This design was run with modified .lib files in place of the original ASAP7 PDK's. Gate delays, capacitances and power were changed (see the excerpt below), so these are not the results of the original ASAP7. The PDK's .lef, .gds and wire RC files are unchanged.

--- src/rtl/serial_adder_pkg.sv ---
// Shared definitions for the bit-serial adder: FSM state encoding and
// the bit-counter width helper.
package serial_adder_pkg;

    typedef enum logic [1:0] {
        ST_IDLE = 2'd0,
        ST_RUN  = 2'd1,
        ST_DONE = 2'd2
    } state_t;

    // One spare bit so the counter can represent n itself for any n >= 1.
    function automatic int cnt_width(input int w);
        return $clog2(w) + 1;
    endfunction

endpackage

--- src/rtl/fa_cell.sv ---
// Combinational 1-bit full adder used as the single arithmetic cell of
// the serial adder.
module fa_cell (
    input  logic a,
    input  logic b,
    input  logic ci,
    output logic s,
    output logic co
);

    assign s  = a ^ b ^ ci;
    assign co = (a & b) | (a & ci) | (b & ci);

endmodule

--- src/rtl/serial_adder.sv ---
// Bit-serial n-bit adder, LSB first, one full-adder cell plus a carry flop,
// behind a start/busy/done handshake. Define SERIAL_ADDER_OVF_EN to add V.
module serial_adder
    import serial_adder_pkg::*;
#(
    parameter int n = 4
) (
    input  logic         clk,
    input  logic         rst,
    input  logic         start,
    input  logic [n-1:0] A,
    input  logic [n-1:0] B,
    input  logic         Cin,
    output logic         busy,
    output logic         done,
    output logic [n-1:0] S,
    output logic         Cout
`ifdef SERIAL_ADDER_OVF_EN
    ,
    output logic         V
`endif
);

    localparam int             CW   = cnt_width(n);
    localparam logic [CW-1:0]  LAST = CW'(n - 1);

    state_t        state;
    logic [n-1:0]  shA;
    logic [n-1:0]  shB;
    logic [n-1:0]  shS;
    logic          c;
    logic [CW-1:0] cnt;

    logic          sbit;
    logic          co;
    logic [n-1:0]  sum_next;
    logic          last;

    fa_cell u_fa (
        .a  (shA[0]),
        .b  (shB[0]),
        .ci (c),
        .s  (sbit),
        .co (co)
    );

    // Sum bits enter from the MSB side so that after n shifts bit 0 lands at S[0].
    generate
        if (n == 1) begin : g_one
            assign sum_next = sbit;
        end else begin : g_many
            assign sum_next = {sbit, shS[n-1:1]};
        end
    endgenerate

    assign last = (cnt == LAST);

    always_ff @(posedge clk) begin
        if (rst) begin
            state <= ST_IDLE;
            busy  <= 1'b0;
            done  <= 1'b0;
            shA   <= '0;
            shB   <= '0;
            shS   <= '0;
            c     <= 1'b0;
            cnt   <= '0;
            S     <= '0;
            Cout  <= 1'b0;
`ifdef SERIAL_ADDER_OVF_EN
            V     <= 1'b0;
`endif
        end else begin
            done <= 1'b0;
            case (state)
                ST_IDLE: begin
                    if (start) begin
                        shA   <= A;
                        shB   <= B;
                        c     <= Cin;
                        cnt   <= '0;
                        state <= ST_RUN;
                        busy  <= 1'b1;
                    end
                end
                ST_RUN: begin
                    shA <= shA >> 1;
                    shB <= shB >> 1;
                    shS <= sum_next;
                    c   <= co;
                    cnt <= cnt + 1'b1;
                    if (last) begin
                        S     <= sum_next;
                        Cout  <= co;
`ifdef SERIAL_ADDER_OVF_EN
                        // c is the carry into the MSB, co the carry out of it.
                        V     <= c ^ co;
`endif
                        done  <= 1'b1;
                        state <= ST_DONE;
                    end
                end
                ST_DONE: begin
                    state <= ST_IDLE;
                    busy  <= 1'b0;
                end
                default: begin
                    state <= ST_IDLE;
                    busy  <= 1'b0;
                end
            endcase
        end
    end

endmodule

--- config.mk ---
export PLATFORM = asap7
export DESIGN_NAME = serial_adder
export DESIGN_NICKNAME = d
export VERILOG_FILES = /design/src/rtl/serial_adder_pkg.sv /design/src/rtl/fa_cell.sv /design/src/rtl/serial_adder.sv
export SDC_FILE = /design/constraint.sdc
export NUM_CORES = 1
export LEC_CHECK = 0
export BUFFER_PORTS_ARGS = -buffer_cell BUFx2_ASAP7_75t_R
export CAP_MARGIN = 20
export CORE_MARGIN = 1.2
export CORE_UTILIZATION = 55
export CORNER = WC
export CTS_BUF_LIST = BUFx8_ASAP7_75t_R BUFx16f_ASAP7_75t_R
export CTS_CLUSTER_DIAMETER = 30
export DETAILED_ROUTE_END_ITERATION = 7
export GPL_ROUTABILITY_DRIVEN = 0
export PLACE_DENSITY = 0.78
export REMOVE_ABC_BUFFERS = 1
export SYNTH_ARGS = -nofsm -noshare
export SYNTH_HDL_FRONTEND = slang
export SYNTH_HIERARCHICAL = 1
export SYNTH_MINIMUM_KEEP_SIZE = 0
export SYNTH_SLANG_ARGS = --single-unit
export WC_NLDM_LIB_FILES = /design/modified/asap7sc7p5t_AO_RVT_SS_nldm_211120.lib /design/modified/asap7sc7p5t_INVBUF_RVT_SS_nldm_220122.lib /design/modified/asap7sc7p5t_OA_RVT_SS_nldm_211120.lib /design/modified/asap7sc7p5t_SIMPLE_RVT_SS_nldm_211120.lib /design/modified/asap7sc7p5t_SEQ_RVT_SS_nldm_220123.lib
--- constraint.sdc ---
# times in ps, capacitances in fF
create_clock -name clk -period 925 [get_ports clk]
set_input_delay 92.5 -clock clk [delete_from_list [all_inputs] [get_ports clk]]
set_output_delay 92.5 -clock clk [all_outputs]
set_load 0.5 [all_outputs]
--- asap7_excerpts/config.mk ---
# Excerpt of asap7/config.mk
# A value set with ?= is a default, which the design's own settings replace.
export DONT_USE_CELLS          = *x1p*_ASAP7* *xp*_ASAP7*
export DONT_USE_CELLS          += SDF* ICG*
export IO_PLACER_H             ?= M4
export IO_PLACER_V             ?= M5
export MIN_ROUTING_LAYER       ?= M2
export MIN_CLK_ROUTING_LAYER   ?= M4
export MAX_ROUTING_LAYER       ?= M7
--- asap7_excerpts/tech.lef ---
# Excerpt of asap7/lef/asap7_tech_1x_201209.lef
LAYER M2
  TYPE ROUTING ;
  DIRECTION HORIZONTAL ;
  WIDTH 0.018 ;
  PITCH 0.045 0.036 ;
END M2
LAYER M3
  TYPE ROUTING ;
  DIRECTION VERTICAL ;
  PITCH 0.036 ;
  WIDTH 0.018 ;
END M3
LAYER M4
  TYPE ROUTING ;
  DIRECTION HORIZONTAL ;
  PITCH 0.048 ;
  WIDTH 0.024 ;
END M4
LAYER M5
  TYPE ROUTING ;
  DIRECTION VERTICAL ;
  PITCH 0.048 ;
  WIDTH 0.024 ;
END M5
LAYER M6
  TYPE ROUTING ;
  DIRECTION HORIZONTAL ;
  PITCH 0.064 ;
  WIDTH 0.032 ;
END M6
LAYER M7
  TYPE ROUTING ;
  DIRECTION VERTICAL ;
  PITCH 0.064 ;
  WIDTH 0.032 ;
  TYPE ROUTING ;
  DIRECTION VERTICAL ;
END M7
# Excerpt of asap7/lef/asap7sc7p5t_28_R_1x_220121a.lef
SITE asap7sc7p5t
  CLASS CORE ;
  SIZE 0.054 BY 0.270 ;
END asap7sc7p5t
--- asap7_excerpts/setRC.tcl ---
# Excerpt of asap7/setRC.tcl
# Resistance in kohm and capacitance in fF, per um of wire. Final timing uses extracted values instead.
set_layer_rc -layer M2 -resistance 4.62311E-02 -capacitance 1.84542E-01
set_layer_rc -layer M3 -resistance 3.63251E-02 -capacitance 1.53955E-01
set_layer_rc -layer M4 -resistance 2.03083E-02 -capacitance 1.89434E-01
set_layer_rc -layer M5 -resistance 1.93005E-02 -capacitance 1.71593E-01
set_layer_rc -layer M6 -resistance 1.18619E-02 -capacitance 1.76146E-01
set_layer_rc -layer M7 -resistance 1.25311E-02 -capacitance 1.47030E-01
set_wire_rc -signal -resistance 3.23151E-02 -capacitance 1.73323E-01
set_wire_rc -clock -resistance 5.13971E-02 -capacitance 1.44549E-01
--- asap7_excerpts/modified/cells.lib ---
/* modified .lib: these are not the original PDK's values */
/* Excerpt of the modified library that the flow read. Cells: for some kinds of gate, the type with
   the most total area after synthesis (run 1). Some cells of the worst setup path after synthesis
   (run 1) are included. Some of that path's arcs have their delay table, with only the index points
   near the path's slews and loads. Where several tables fit an arc's edges, the slowest sets its
   delay; tables that set no delay on this path are left out. Further tables are examples, with
   their first few index points only. Units and nominal conditions, the same in each file, are given
   once. Everything else is left out. */
/* /design/modified/asap7sc7p5t_AO_RVT_SS_nldm_211120.lib (modified) */
library (asap7sc7p5t_AO_RVT_SS_nldm_211120) {
  delay_model : table_lookup;
  capacitive_load_unit (1,ff);
  leakage_power_unit : "1pW";
  time_unit : "1ps";
  voltage_unit : "1V";
  nom_voltage : 0.63;
  lu_table_template (delay_template_7x7_x1) {
    variable_1 : input_net_transition;
    variable_2 : total_output_net_capacitance;
  }
  cell (AOI221x1_ASAP7_75t_R) {
    area : 0.20412;
    leakage_power () {
      value : 1616.73;
    }
    pin (Y) {
      direction : output;
      function : "(!A1 * !B1 * !C) + (!A1 * !B2 * !C) + (!A2 * !B1 * !C) + (!A2 * !B2 * !C)";
      max_capacitance : 46.08;
      timing () {
        related_pin : "A1";
        timing_sense : negative_unate;
        timing_type : combinational;
        cell_rise (delay_template_7x7_x1) {
          index_1 ("5, 10, 20");
          index_2 ("0.72, 1.44");
          values ( \
            "32.7064, 43.5565", \
            "34.9358, 45.8385", \
            "38.4757, 49.4583" \
          );
        }
      }
    }
    pin (A1) {
      direction : input;
      capacitance : 0.755212;
    }
    pin (A2) {
      direction : input;
      capacitance : 0.71367;
    }
    pin (B1) {
      direction : input;
      capacitance : 0.756363;
    }
    pin (B2) {
      direction : input;
      capacitance : 0.719654;
    }
    pin (C) {
      direction : input;
      capacitance : 0.751291;
    }
  }
}
/* /design/modified/asap7sc7p5t_INVBUF_RVT_SS_nldm_220122.lib (modified) */
library (asap7sc7p5t_INVBUF_RVT_SS_nldm_211120) {
  lu_table_template (delay_template_7x7_x1) {
    variable_1 : input_net_transition;
    variable_2 : total_output_net_capacitance;
  }
  cell (BUFx12f_ASAP7_75t_R) {
    area : 0.26244;
    pin (Y) {
      direction : output;
      function : "A";
      max_capacitance : 368.64;
      timing () {
        related_pin : "A";
        timing_sense : positive_unate;
        timing_type : combinational;
        cell_rise (delay_template_7x7_x1) {
          index_1 ("40, 80");
          index_2 ("5.76, 11.52");
          values ( \
            "30.973, 34.6853", \
            "39.5862, 43.4091" \
          );
        }
      }
    }
    pin (A) {
      direction : input;
      capacitance : 2.04524;
    }
  }
  cell (BUFx2_ASAP7_75t_R) {
    area : 0.0729;
    leakage_power () {
      value : 1037.25;
    }
    pin (Y) {
      direction : output;
      function : "A";
      max_capacitance : 92.16;
    }
    pin (A) {
      direction : input;
      capacitance : 0.47611;
    }
  }
  cell (BUFx6f_ASAP7_75t_R) {
    area : 0.1458;
    pin (Y) {
      direction : output;
      function : "A";
      max_capacitance : 184.32;
      timing () {
        related_pin : "A";
        timing_sense : positive_unate;
        timing_type : combinational;
        cell_fall (delay_template_7x7_x1) {
          index_1 ("40, 80, 160, 320");
          index_2 ("5.76, 11.52, 23.04");
          values ( \
            "36.7504, 42.0295, 51.3914", \
            "46.5152, 52.1093, 61.6871", \
            "59.4401, 65.4231, 75.3857", \
            "75.945, 82.5986, 93.1093" \
          );
        }
      }
    }
    pin (A) {
      direction : input;
      capacitance : 1.05209;
    }
  }
  cell (INVx1_ASAP7_75t_R) {
    area : 0.04374;
    leakage_power () {
      value : 749.587;
    }
    pin (Y) {
      direction : output;
      function : "!A";
      max_capacitance : 46.08;
    }
    pin (A) {
      direction : input;
      capacitance : 0.503526;
    }
  }
  cell (INVx8_ASAP7_75t_R) {
    area : 0.1458;
    pin (Y) {
      direction : output;
      function : "!A";
      max_capacitance : 368.64;
      timing () {
        related_pin : "A";
        timing_sense : negative_unate;
        timing_type : combinational;
        cell_fall (delay_template_7x7_x1) {
          index_1 ("10, 20");
          index_2 ("5.76, 11.52, 23.04");
          values ( \
            "14.6824, 20.0241, 30.7011", \
            "19.4687, 25.6572, 36.3274" \
          );
        }
      }
    }
    pin (A) {
      direction : input;
      capacitance : 3.71828;
    }
  }
}
/* /design/modified/asap7sc7p5t_OA_RVT_SS_nldm_211120.lib (modified) */
library (asap7sc7p5t_OA_RVT_SS_nldm_211120) {
  lu_table_template (delay_template_7x7_x1) {
    variable_1 : input_net_transition;
    variable_2 : total_output_net_capacitance;
  }
  power_lut_template (power_template_7x7_x1) {
    variable_1 : input_transition_time;
    variable_2 : total_output_net_capacitance;
  }
  cell (OA211x2_ASAP7_75t_R) {
    area : 0.11664;
    leakage_power () {
      value : 1324.38;
    }
    pin (Y) {
      direction : output;
      function : "(A1 * B * C) + (A2 * B * C)";
      max_capacitance : 92.16;
      timing () {
        related_pin : "B";
        timing_sense : positive_unate;
        timing_type : combinational;
        when : "(A1 * !A2 * C)";
        cell_rise (delay_template_7x7_x1) {
          index_1 ("20, 40");
          index_2 ("1.44, 2.88");
          values ( \
            "40.7564, 46.9464", \
            "45.6807, 51.8516" \
          );
        }
      }
      internal_power () {
        related_pin : "C";
        when : "(!A1 * A2 * B)";
        rise_power (power_template_7x7_x1) {
          index_1 ("5, 10, 20");
          index_2 ("1.44, 2.88");
          values ( \
            "0.125457, 0.128745", \
            "0.124868, 0.128165", \
            "0.123829, 0.127388" \
          );
        }
      }
    }
    pin (A1) {
      direction : input;
      capacitance : 0.420842;
    }
    pin (A2) {
      direction : input;
      capacitance : 0.447705;
    }
    pin (B) {
      direction : input;
      capacitance : 0.339396;
    }
    pin (C) {
      direction : input;
      capacitance : 0.348895;
    }
  }
}
/* /design/modified/asap7sc7p5t_SIMPLE_RVT_SS_nldm_211120.lib (modified) */
library (asap7sc7p5t_SIMPLE_RVT_SS_nldm_211120) {
  lu_table_template (delay_template_7x7_x1) {
    variable_1 : input_net_transition;
    variable_2 : total_output_net_capacitance;
  }
  power_lut_template (power_template_7x7_x1) {
    variable_1 : input_transition_time;
    variable_2 : total_output_net_capacitance;
  }
  cell (AND2x2_ASAP7_75t_R) {
    area : 0.08748;
    leakage_power () {
      value : 1129.23;
    }
    pin (Y) {
      direction : output;
      function : "(A * B)";
      max_capacitance : 92.16;
      timing () {
        related_pin : "A";
        timing_sense : positive_unate;
        timing_type : combinational;
        cell_rise (delay_template_7x7_x1) {
          index_1 ("5, 10");
          index_2 ("1.44, 2.88, 5.76");
          values ( \
            "28.8982, 34.6926, 44.8984", \
            "30.3545, 36.146, 46.3589" \
          );
        }
      }
    }
    pin (A) {
      direction : input;
      capacitance : 0.362472;
    }
    pin (B) {
      direction : input;
      capacitance : 0.397214;
    }
  }
  cell (FAx1_ASAP7_75t_R) {
    area : 0.20412;
    leakage_power () {
      value : 1724.44;
    }
    pin (CON) {
      direction : output;
      function : "(!A * !B) + (!A * !CI) + (!B * !CI)";
      max_capacitance : 46.08;
      timing () {
        related_pin : "A";
        timing_sense : negative_unate;
        timing_type : combinational;
        cell_rise (delay_template_7x7_x1) {
          index_1 ("5, 10");
          index_2 ("0.72, 1.44");
          values ( \
            "29.0241, 38.3092", \
            "30.7195, 40.033" \
          );
        }
      }
    }
    pin (SN) {
      direction : output;
      function : "(A * B * !CI) + (A * !B * CI) + (!A * B * CI) + (!A * !B * !CI)";
      max_capacitance : 46.08;
    }
    pin (A) {
      direction : input;
      capacitance : 1.71505;
    }
    pin (B) {
      direction : input;
      capacitance : 1.87657;
    }
    pin (CI) {
      direction : input;
      capacitance : 1.42402;
    }
  }
  cell (NAND2x1_ASAP7_75t_R) {
    area : 0.08748;
    leakage_power () {
      value : 754.726;
    }
    pin (Y) {
      direction : output;
      function : "(!A) + (!B)";
      max_capacitance : 46.08;
      timing () {
        related_pin : "B";
        timing_sense : negative_unate;
        timing_type : combinational;
        cell_rise (delay_template_7x7_x1) {
          index_1 ("5, 10, 20");
          index_2 ("0.72, 1.44");
          values ( \
            "17.5716, 24.5241", \
            "19.8248, 26.8569", \
            "24.9182, 31.694" \
          );
        }
      }
      internal_power () {
        related_pin : "B";
        rise_power (power_template_7x7_x1) {
          index_1 ("5, 10, 20");
          index_2 ("0.72, 1.44");
          values ( \
            "0.159479, 0.164467", \
            "0.152929, 0.159175", \
            "0.147843, 0.151212" \
          );
        }
      }
    }
    pin (A) {
      direction : input;
      capacitance : 0.786164;
    }
    pin (B) {
      direction : input;
      capacitance : 0.785777;
    }
  }
  cell (NOR2x1_ASAP7_75t_R) {
    area : 0.08748;
    leakage_power () {
      value : 879.144;
    }
    pin (Y) {
      direction : output;
      function : "(!A * !B)";
      max_capacitance : 46.08;
      timing () {
        related_pin : "A";
        timing_sense : negative_unate;
        timing_type : combinational;
        cell_rise (delay_template_7x7_x1) {
          index_1 ("5, 10, 20");
          index_2 ("0.72, 1.44, 2.88");
          values ( \
            "14.2236, 18.9667, 28.3494", \
            "15.8883, 20.6666, 30.0879", \
            "18.7702, 23.5842, 33.0628" \
          );
        }
      }
    }
    pin (A) {
      direction : input;
      capacitance : 0.78037;
    }
    pin (B) {
      direction : input;
      capacitance : 0.793193;
    }
  }
  cell (OR3x1_ASAP7_75t_R) {
    area : 0.08748;
    leakage_power () {
      value : 949.375;
    }
    pin (Y) {
      direction : output;
      function : "(A) + (B) + (C)";
      max_capacitance : 46.08;
    }
    pin (A) {
      direction : input;
      capacitance : 0.444835;
    }
    pin (B) {
      direction : input;
      capacitance : 0.413831;
    }
    pin (C) {
      direction : input;
      capacitance : 0.414253;
    }
  }
  cell (OR5x1_ASAP7_75t_R) {
    area : 0.11664;
    pin (Y) {
      direction : output;
      function : "(A) + (B) + (C) + (D) + (E)";
      max_capacitance : 46.08;
      timing () {
        related_pin : "B";
        timing_sense : positive_unate;
        timing_type : combinational;
        cell_fall (delay_template_7x7_x1) {
          index_1 ("10, 20, 40");
          index_2 ("2.88, 5.76, 11.52");
          values ( \
            "124.715, 151.926, 198.671", \
            "127.342, 154.677, 201.339", \
            "132.875, 160.172, 206.891" \
          );
        }
      }
    }
    pin (A) {
      direction : input;
      capacitance : 0.391277;
    }
    pin (B) {
      direction : input;
      capacitance : 0.352139;
    }
    pin (C) {
      direction : input;
      capacitance : 0.350887;
    }
    pin (D) {
      direction : input;
      capacitance : 0.351924;
    }
    pin (E) {
      direction : input;
      capacitance : 0.382053;
    }
  }
}
/* /design/modified/asap7sc7p5t_SEQ_RVT_SS_nldm_220123.lib (modified) */
library (asap7sc7p5t_SEQ_RVT_SS_nldm_220123) {
  lu_table_template (delay_template_7x7) {
    variable_1 : input_net_transition;
    variable_2 : total_output_net_capacitance;
  }
  power_lut_template (passive_power_template_7x1) {
    variable_1 : input_transition_time;
  }
  cell (DFFHQNx1_ASAP7_75t_R) {
    area : 0.2916;
    leakage_power () {
      value : 1983.39;
    }
    pin (QN) {
      direction : output;
      function : "IQN";
      max_capacitance : 46.08;
      timing () {
        related_pin : "CLK";
        timing_sense : non_unate;
        timing_type : rising_edge;
        cell_rise (delay_template_7x7) {
          index_1 ("5, 10, 20");
          index_2 ("1.44, 2.88");
          values ( \
            "73.4733, 85.4849", \
            "75.203, 87.2203", \
            "78.7313, 90.7441" \
          );
        }
      }
    }
    pin (CLK) {
      direction : input;
      capacitance : 0.433239;
      internal_power () {
        when : "(!D * !QN)";
        fall_power (passive_power_template_7x1) {
          index_1 ("5, 10");
          values ( \
            "0.496432, 0.494119" \
          );
        }
      }
    }
    pin (D) {
      direction : input;
      capacitance : 0.508984;
    }
    ff (IQN,IQNN) {
      clocked_on : "CLK";
      next_state : "!D";
    }
  }
}
Results with the modified .lib:
The excerpt's cells in the synthesized netlist (run 1)

Instances and area:

| library cell                  | number | area (µm²) |
|---|---|---|
| DFFHQNx1                      | 24     | 6.998 |
| OA211x2                       | 10     | 1.166 |
| NAND2x1                       | 11     | 0.962 |
| INVx1                         | 20     | 0.875 |
| AOI221x1                      | 4      | 0.816 |
| BUFx2                         | 9      | 0.656 |
| AND2x2                        | 5      | 0.437 |
| BUFx6f                        | 3      | 0.437 |
| NOR2x1                        | 4      | 0.350 |
| OR3x1                         | 4      | 0.350 |
| BUFx12f                       | 1      | 0.262 |
| FAx1                          | 1      | 0.204 |
| INVx8                         | 1      | 0.146 |
| OR5x1                         | 1      | 0.117 |
| types not in the excerpt (11) | 32     | 3.280 |
| all cells                     | 130    | 17.059 |

Cell delays on the worst setup path before layout (run 1)

No wires, ideal clock.

Path type: reg-to-reg
Launch clock arrival: 0.0 ps

Arcs:

| library cell | timing arc | edge in and out | input transition (ps) | output load (fF) | arc delay (ps) |
|---|---|---|---|---|---|
| DFFHQNx1     | CLK->QN    | rise->rise      | 0.0                   | 2.05             | 76.8 |
| BUFx12f      | A->Y       | rise->rise      | 45.5                  | 8.62             | 34.0 |
| INVx8        | A->Y       | rise->fall      | 17.4                  | 2.57             | 14.9 |
| OR5x1        | B->Y       | fall->fall      | 12.4                  | 3.41             | 130.3 |
| BUFx6f       | A->Y       | fall->fall      | 81.8                  | 6.34             | 47.4 |
| NAND2x1      | B->Y       | fall->rise      | 19.7                  | 0.34             | 21.2 |
| OA211x2      | B->Y       | rise->rise      | 31.0                  | 1.05             | 41.8 |
| BUFx6f       | A->Y       | rise->rise      | 19.0                  | 0.51             | 21.3 |

Data arrival time: 387.7 ps
Required time: 899.4 ps
Slack: 511.7 ps

Results with the modified .lib:
==> impl_metrics.yaml, run 1 <==
synth:
  ys_ff_latch: 24
  syn_area_per_cell_um2: 0.131
  seq_area_frac_synth: 0.410
  synthCells: 130
  ys_types: 25
  yosysWarnings: 33
  syn_area_um2: 17.1
timing:
  layout_min_cycle_time_ps: 494
  tightest_slew_ps: 236
  grt_setup_unrepaired: "false"
  final_max_slew_viol_count: 0
  setup_viol: 0
  final.period_utilization: 0.534
  hold_violations: 0
  setup-tns-final_ps: 0
  slew_headroom: 0.262
  skew_ps: 2.31
  fmax_mhz: 2030
clocking:
  clkLatencyLatePin_ps: 60
  cts_buffers: 3
  clock-sinks: 24
  cts_resized: 0
  clockRootBuffer: "BUFx8"
  htreeDepth: 1
  postCtsSetupBuffers: 0
  cts_tree: "built"
  clock_path_buffers: 2
  postCtsHoldBufs: 0
  clkTransAtPathRegs_ps: 23
floorplan:
  core_um2: 29.7
  start_util: 0.574
  die_w_um: 7.97
  io_pins: 19
  num_rows: 20
  die_h_um: 7.97
  dieArea_um2: 63.5
drt:
  ant_nets: 0
  wl_um: 252
  wl_per_cell_um: 1.44
  drc: 0
  num_vias: 1030
  drt_iter0_markers: 33
  vias_per_cell: 5.89
  first_pass_iters: 2
final_layout:
  layout-drive-gt1-share: 0.356
  nets: 149
  diodes: 0
  fillers: 163
  area_growth_pct: 7.95
  fin_util: 0.619
  layout_commonest_cell: "DFFHQNx1"
  finalNonFillerCells: 175
  layout_common_cells: "DFFHQNx1 (24), INVx1 (20), BUFx2 (18), NAND2x1 (11), OA211x2 (10)"
critical_path:
  critical_path.slowest_cell: "OR5x1"
  path_depth: 4
  critPathLaunchType: "flip-flop"
  critical_path.top_delay_family: "simple AND/OR/NAND/NOR gates"
  cp_max_fo: 13
  r2r_start: "state[1]"
  cp_data_required_time_ps: 967
  crit_buf_inv: 1
  cp.arrival_ps: 536
  startpoint: "state[1]"
  cp_slowest_stage_delay_ps: 195
  worst-r2r-cell-count: 4
  r2r-end: "S[3]"
  crit_chain: "INVx8 > OR5x1 > NAND2x1 > OA211x2"
  endpoint_kind: "flip-flop"
  r2r_setup_slack_ps: 431
  critPathKind: "reg -> reg"
power_and_ir_drop:
  peakVddDrop_v: 0.00155
  p_int_mw: 0.0425
  p_sw_mw: 0.0115
  clockPowerShare: 0.326
  combPwrFrac: 0.135
  p_seq_frac: 0.539
  powerDensity_mw_per_mm2: 2940
  sw_frac_of_total: 0.212
  leakage_nw: 149
worst_hold_path:
  holdCritStartpoint: "rst"
  min_path_type: "in -> reg"
  min_path_cells: 2
  holdPathEnd: "cnt[0]"
placement:
  io_buffers: 18
  dpl.hpwl_um: 181
  placed_cells: 171
run:
  maxCapViolations: 0
grt:
  grt_max_degree: 15
  grt_pass1_vias: 1043
  grt_usage: 0.0552
  grt_overflow: 0
  grt_pass1_wl_um: 438
status:
  outcome: "completed"
==> state kept, by name, indices dropped and copies added, names as in the netlist, 2 cells and up <==
| signal | cells |
|---|---|
| S | 4 |
| cnt | 3 |
| shA | 4 |
| shB | 4 |
| shS | 3 |
| state | 2 |
==> cell type report <==
type,count,area (um2),share of cell area
multi-input combinational,66,7.16,0.389
inverter,23,1.20,0.0649
timing repair buffer,18,1.31,0.0713
clock buffer,3,0.525,0.0285
tap,40,1.17,0.0633
clock inverter,1,0.0583,0.00317
sequential,24,7.00,0.380
==> synth_stat cells <==
master | number | share of area
OR5x1 | 1 | 0.0068
FAx1 | 1 | 0.012
BUFx12f | 1 | 0.015
OA211x2 | 10 | 0.068
AO21x1 | 5 | 0.026
AOI211x1 | 1 | 0.010
NOR2x1 | 4 | 0.021
OR3x1 | 4 | 0.021
OAI21x1 | 3 | 0.021
AO22x1 | 2 | 0.015
INVx8 | 1 | 0.0085
BUFx6f | 3 | 0.026
AND3x1 | 3 | 0.015
INVx4 | 2 | 0.010
BUFx2 | 9 | 0.038
OA21x2 | 8 | 0.048
INVx1 | 20 | 0.051
AOI221x1 | 4 | 0.048
AO32x1 | 1 | 0.0068
AND2x2 | 5 | 0.026
NAND2x1 | 11 | 0.056
OR4x1 | 1 | 0.0060
AOI21x1 | 2 | 0.014
DFFHQNx1 | 24 | 0.41
BUFx3 | 4 | 0.021
==> layer usage <==
metal | vias up | global-route usage | wire length [um]
M7 | - | 0 | 0
M6 | 0 | 0 | 0
M5 | 0 | 0.0209 | 11
M4 | 14 | 0.0251 | 22
M3 | 42 | 0.110 | 121
M2 | 546 | 0.114 | 97
M1 | 428 | - | -
==> cells by family (layout without fill, tap and decap cells) <==
family          after synthesis  count (layout)  share of synthesized area
fa+ha+maj                     1               1                     0.0120
compound gates               36              36                      0.256
simple gates                 29              29                      0.151
flops                        24              24                      0.410
buf+inv                      40              45                      0.170
==> stage by stage <==
stage | hold WS (ps) | power (mW) | setup WS (ps) | cell area, um2
after floorplan | 88.0 | 0.0355 | 461 | 15.4
after global placement | 99.4 | 0.0372 | 445 | 17.8
after detailed placement | 99.2 | 0.0373 | 430 | 17.8
after CTS | 81.5 | 0.0542 | 431 | 18.4
after global routing | 83.5 | 0.0553 | 407 | 18.4
final | 82.3 | 0.0541 | 431 | 18.4
==> how the worst max path moves through the flow <==
stage	slack (ps)	to
final	431	S[3]
after global routing	407	Cout
after CTS	431	S[1]
after detailed placement	430	S[1]
after global placement	445	Cout
after floorplan	461	Cout
==> power by group through the flow <==
stage               combinational (mW)  sequential [mW]  clock, mW
finish                         0.00733           0.0291     0.0176
global route                   0.00783           0.0292     0.0183
CTS                            0.00735           0.0291     0.0177
detailed placement             0.00729           0.0300          0
global placement               0.00723           0.0300          0
floorplan                      0.00562           0.0299          0
No activity file was read; power rests on OpenSTA's default activity.
==> inputs of run 2 (changes only) <==
ABC_AREA = 1   (was not set)
CORE_UTILIZATION = 51   (was 55)
PLACE_DENSITY = 0.76   (was 0.78)
clock period = 450 ps   (was 925 ps; I/O delays follow)
Results with the modified .lib:
==> run 2 against run 1 <==
Effect of this change: routed wire length is 8.7% higher; critical path depth stayed put; highest routed layer unchanged; critical path type unchanged; utilization rose by 2.0 points; sequential power grew 110%; area after synthesis increased by 11%.
==> impl_metrics.yaml, run 2 <==
synth:
  synth_most_common_cell: "INVx1"
  ys_ff_latch: 24
  synthCells: 152
  yosys.area.top_type_share: 0.371
  seq_area_frac_synth: 0.371
  yosysWarnings: 33
  synth_largest_area_cell: "DFFHQNx1"
  ys.flop_type: "DFFHQNx1"
  synthArstFlopShare: 0
  syn_area_per_cell_um2: 0.124
  syn_area_um2: 18.9
  synthTopCellsByCount: "INVx1 (27), OAI21x1 (26), DFFHQNx1 (24), AND3x1 (14), NOR2x1 (14)"
  synthTopCellsByArea: "DFFHQNx1 (37%), OAI21x1 (16%), AND3x1 (6.5%), NOR2x1 (6.5%), INVx1 (6.3%)"
  ys_types: 22
final_layout:
  layout_common_cells: "INVx1 (26), OAI21x1 (26), DFFHQNx1 (24), BUFx2 (18)"
  diodes: 0
  fin_area_um2: 21.7
  nets: 186
  layout-drive-gt1-share: 0.349
  top_regs: "S: 4 flops, shA: 4 flops, shB: 4 flops"
  area_growth_pct: 15.1
  finalNonFillerCells: 214
clocking:
  postCtsSetupBuffers: 0
  cts_buffers: 3
  clock-sinks: 24
  postCtsHoldBufs: 0
  clock_path_buffers: 2
  clkTransAtPathRegs_ps: 23
  clkLatencyLatePin_ps: 60
  cts_resized: 0
  cts_tree: "built"
  clockRootBuffer: "BUFx8"
  htreeDepth: 1
power_and_ir_drop:
  combPwrFrac: 0.183
  clockPowerShare: 0.308
  p_int_mw: 0.0897
  sw_frac_of_total: 0.238
  p_seq_frac: 0.509
  peakVddDrop_v: 0.00194
  p_sw_mw: 0.0280
  powerDensity_mw_per_mm2: 5430
  leakage_nw: 175
critical_path:
  path_common_cell: "NOR2x2"
  critical_path.slowest_cell: "DFFHQNx1"
  crit_chain: "NAND2x2 > NOR2x2 > OAI21x1 > NOR2x2"
  r2r_start: "state[1]"
  cp_slowest_stage_delay_ps: 133
  startpoint: "state[1]"
  cp.arrival_ps: 402
  cp_max_fo: 14
  critPathKind: "reg -> reg"
  critPathLaunchType: "flip-flop"
  endpoint_kind: "flip-flop"
  cp_data_required_time_ps: 506
floorplan:
  start_util: 0.556
  dieArea_um2: 72.0
  io_pins: 19
  die_w_um: 8.48
  die_h_um: 8.48
  num_rows: 21
  core_um2: 34.0
timing:
  final_max_slew_viol_count: 0
  layout_min_cycle_time_ps: 346
  slew_headroom: 0.512
  skew_ps: 2.23
  tightest_slew_ps: 156
  final.period_utilization: 0.769
  timing.hold.ws_ps: 18.9
  fmax_mhz: 2890
  hold_violations: 0
  setup_viol: 0
  grt_setup_unrepaired: "false"
  setup-tns-final_ps: 0
placement:
  dpl.hpwl_um: 217
  place_area_um2: 21.1
  io_buffers: 18
  placed_cells: 210
grt:
  grt_pass1_vias: 1159
  grt_max_degree: 21
  grt_pass1_wl_um: 475
  grt_overflow: 0
  grt_usage: 0.0524
drt:
  first_pass_iters: 2
  drt_iter0_markers: 1
  drc: 0
  wl_um: 274
  num_vias: 1171
  vias_per_cell: 5.47
  wl_per_cell_um: 1.28
  ant_nets: 0
worst_hold_path:
  min_path_type: "in -> reg"
  holdCritStartpoint: "rst"
status:
  outcome: "completed"
run:
  maxCapViolations: 0
## run 2: cell count changes in the layout (fill, tap and decap cells not counted), moves of 4 or more
cell | previous run | this run
OA211x2 | 10 | 1
AO21x1 | 5 | 0
NOR2x2 | 0 | 5
BUFx3 | 0 | 4
NAND2x1 | 11 | 1
NOR3x1 | 0 | 6
INVx1 | 20 | 26
OAI21x1 | 3 | 26
OR3x1 | 4 | 0
AOI221x1 | 4 | 0
NOR2x1 | 4 | 14
AND3x1 | 3 | 14
INVx2 | 1 | 8
## run 2: path summary, 6_finish.rpt
check	cells after the start	endpoint	slack, ps
worst max-delay path	4	S[2]	104
worst min-delay path	4	S[3]	19
worst max register to register	4	S[2]	104
worst min register to register	1	cnt[2]	78
## run 2: per-stage QoR
stage	power [mW]	setup WS, ps	util
2_1_floorplan	0.0796	31.3	-
3_3_place_gp	0.0832	112	0.622
3_5_place_dp	0.0835	108	0.622
4_1_cts	0.118	105	0.639
5_1_grt	0.121	88.7	0.639
6_report	0.118	104	0.639
## run 2: power by group through the flow
stage          Clock (mW)  Sequential, mW  Combinational [mW]
5_1_grt            0.0383          0.0601              0.0230
3_3_place_gp            0          0.0617              0.0215
6_report           0.0363          0.0600              0.0216
2_1_floorplan           0          0.0622              0.0174
3_5_place_dp            0          0.0618              0.0217
4_1_cts            0.0366          0.0600              0.0218
## run 2: critical path, delay by kind of cell (launching register included)
kind / cells / cell delay [ps]
AND/OR/NAND/NOR: 3 / 176
flip-flops: 1 / 133
AO/OA/AOI/OAI: 1 / 31
## run 2: logic make-up after synthesis
| kind of cell | after synthesis | synth area share |
|---|---|---|
| flip-flops | 24 | 0.371 |
| AND/OR/NAND/NOR | 46 | 0.258 |
| buffers and inverters | 44 | 0.140 |
| adder cells (fa/ha/maj) | 1 | 0.0108 |
| AO/OA/AOI/OAI | 37 | 0.221 |
## run 2: final cells by class
class	instances	area [um2]
fill	196	12.3
multi-input combinational	84	9.24
sequential	24	7.00
inverter	38	2.01
timing repair buffer	22	1.66
tap	42	1.22
clock buffer	3	0.525
clock inverter	1	0.0583
## run 2: layer usage
metal | wire [um] | track usage | vias to the layer above
M6 | 0 | 0 | 0
M7 | 0 | 0 | -
M1 | - | - | 507
M2 | 114 | 0.114 | 612
M4 | 13 | 0.0183 | 18
M3 | 124 | 0.0972 | 34
M5 | 21 | 0.0284 | 0
==> inputs of run 3 (changes only) <==
ABC_AREA = 0   (was 1)
CORE_UTILIZATION = 55   (was 51)
PLACE_DENSITY = 0.78   (was 0.76)
clock period = 360 ps   (was 450 ps; I/O delays follow)
Results with the modified .lib:
==> run 3 against run 2 <==
Effect of this change: the flow now finishes with violations (negative setup slack); sequential share of layout area is 1.6 points higher; via count is 6.5% lower; clock skew increased by 0.097 ps; sequential cell count stayed put; routed wire length fell by 1.5%; maximum frequency shrank 7.0%; hold slack gained 7.4 ps; critical endpoint is now S[3]; largest power group unchanged.
==> impl_metrics.yaml, run 3 (same netlist as run 1, synthesis figures left out) <==
power_and_ir_drop:
  p_sw_mw: 0.0299
  combPwrFrac: 0.157
  p_seq_frac: 0.525
  peakVddDrop_v: 0.00425
  p_int_mw: 0.112
  powerDensity_mw_per_mm2: 6860
  leakage_nw: 185
  clockPowerShare: 0.318
  sw_frac_of_total: 0.211
timing:
  final.period_utilization: 1.03
  final_max_slew_viol_count: 0
  slew_headroom: 0.643
  setup_viol: 7
  grt_setup_unrepaired: "true"
  timing.hold.ws_ps: 26.3
  fmax_mhz: 2690
  hold_violations: 0
  setup_slack_ps: -12.0
  layout_min_cycle_time_ps: 372
  skew_ps: 2.33
  tightest_slew_ps: 114
critical_path:
  crit_path_end: "S[3]"
  r2r_start: "state[1]"
  cp_slowest_stage_delay_ps: 115
  endpoint_kind: "flip-flop"
  critical_path.top_delay_family: "simple AND/OR/NAND/NOR gates"
  path_depth: 5
  r2r_setup_slack_ps: -12
  cp_max_fo: 5
  cp_data_required_time_ps: 403
  cp.arrival_ps: 415
  worst-r2r-cell-count: 5
  startpoint: "state[1]"
  crit_buf_inv: 2
  critical_path.slowest_cell: "OR5x1"
  crit_chain: "INVx8 > OR5x1 > BUFx6f > NAND2x1 > OA211x2"
  critPathKind: "reg -> reg"
  critPathLaunchType: "flip-flop"
  r2r-end: "S[3]"
drt:
  num_vias: 1095
  wl_m4_um: 20
  wirelength_m2_um: 103
  first_pass_iters: 3
  wl_m3_um: 133
  wl_per_cell_um: 1.38
  vias_per_cell: 5.62
  drt_iter0_markers: 26
  ant_nets: 0
  wl_um: 270
  drc: 0
floorplan:
  start_util: 0.574
  die_w_um: 7.97
  core_um2: 29.7
  die_h_um: 7.97
  io_pins: 19
  dieArea_um2: 63.5
  num_rows: 20
run:
  maxCapViolations: 0
placement:
  dpl.hpwl_um: 197
  placed_cells: 185
  io_buffers: 18
final_layout:
  top_regs: "S: 4 flops, shA: 4 flops, shB: 4 flops"
  layout-drive-gt1-share: 0.484
  nets: 169
  finalNonFillerCells: 195
  layout_common_cells: "DFFHQNx1 (24), BUFx2 (18), INVx1 (17), BUFx3 (16), OA211x2 (10)"
  area_growth_pct: 21.2
  layout_commonest_cell: "DFFHQNx1"
  diodes: 0
clocking:
  clock_path_buffers: 2
  clock-sinks: 24
  postCtsHoldBufs: 0
  clkLatencyLatePin_ps: 60
  clkTransAtPathRegs_ps: 23
  htreeDepth: 1
  cts_tree: "built"
  cts_buffers: 3
  clockRootBuffer: "BUFx8"
grt:
  grt_pass1_vias: 1096
  grt_max_degree: 14
  grt_overflow: 0
  grt_pass1_wl_um: 457
  grt_usage: 0.0572
worst_hold_path:
  min_path_type: "in -> reg"
status:
  outcome: "complete, but fails checks"
  violations: "negative setup slack"
[run 3: cell types whose count changed in the layout (fill, tap and decap cells not counted), sizes merged, moves of 4 or more]
cell    before  now
AO21         0    5
NOR3         6    0
OAI21       26    3
AND3        14    3
BUF         25   41
NAND2        3   11
INV         39   24
OA211        1   10
AOI221       0    4
NOR2        19    4
OR3          0    4
[run 3: timing repair]
item / CTS / global route
gates cloned: 1 / 0
resized for setup: 6 / 8
endpoints found under the setup margin: 6 / 11
setup buffers: 3 / 2
pin swaps: 2 / 9
[run 3: worst min-delay path by stage]
stage / start / end / depth (start not counted)
global route: rst / done / 2
global placement: rst / state[1] / 2
finish: rst / state[1] / 2
floorplan: rst / cnt[0] / 1
CTS: rst / state[1] / 2
detailed placement: rst / done / 2
[run 3: layout make-up]
class	instances	area, um2
clock buffer	3	0.525
multi-input combinational	66	7.39
tap	40	1.17
inverter	23	1.24
clock inverter	1	0.0583
fill	161	9.07
timing repair buffer	38	3.30
sequential	24	7.00
[run 3: layer usage]
| metal | vias up | global-route usage | share of wire |
|---|---|---|---|
| M4 | 13 | 0.0217 | 0.074 |
| M6 | 0 | 0 | 0 |
| M3 | 40 | 0.113 | 0.49 |
| M2 | 574 | 0.123 | 0.38 |
| M7 | - | 0 | 0 |
| M1 | 468 | - | - |
| M5 | 0 | 0.0223 | 0.048 |
[run 3: through the flow]
| step | TNS [ps] | power [mW] | setup slack (ps) | util | instance area (um2) |
|---|---|---|---|---|---|
| after floorplan | -988 | 0.0910 | -104 | - | 15.4 |
| after global placement | -64.0 | 0.0975 | -13.1 | 0.643 | 19.1 |
| after detailed placement | -84.1 | 0.0979 | -25.3 | 0.643 | 19.1 |
| after CTS | -8.51 | 0.142 | -7.72 | 0.677 | 20.1 |
| after global routing | -121 | 0.146 | -21.6 | 0.695 | 20.7 |
| final | -52.4 | 0.142 | -12.0 | 0.695 | 20.7 |
[run 3: power by group through the flow]
stage               registers, mW  clock network (mW)  logic, mW
finish                     0.0745              0.0452     0.0222
global route               0.0746              0.0474     0.0236
CTS                        0.0745              0.0455     0.0222
detailed placement         0.0766                   0     0.0213
global placement           0.0765                   0     0.0209
floorplan                  0.0767                   0     0.0143
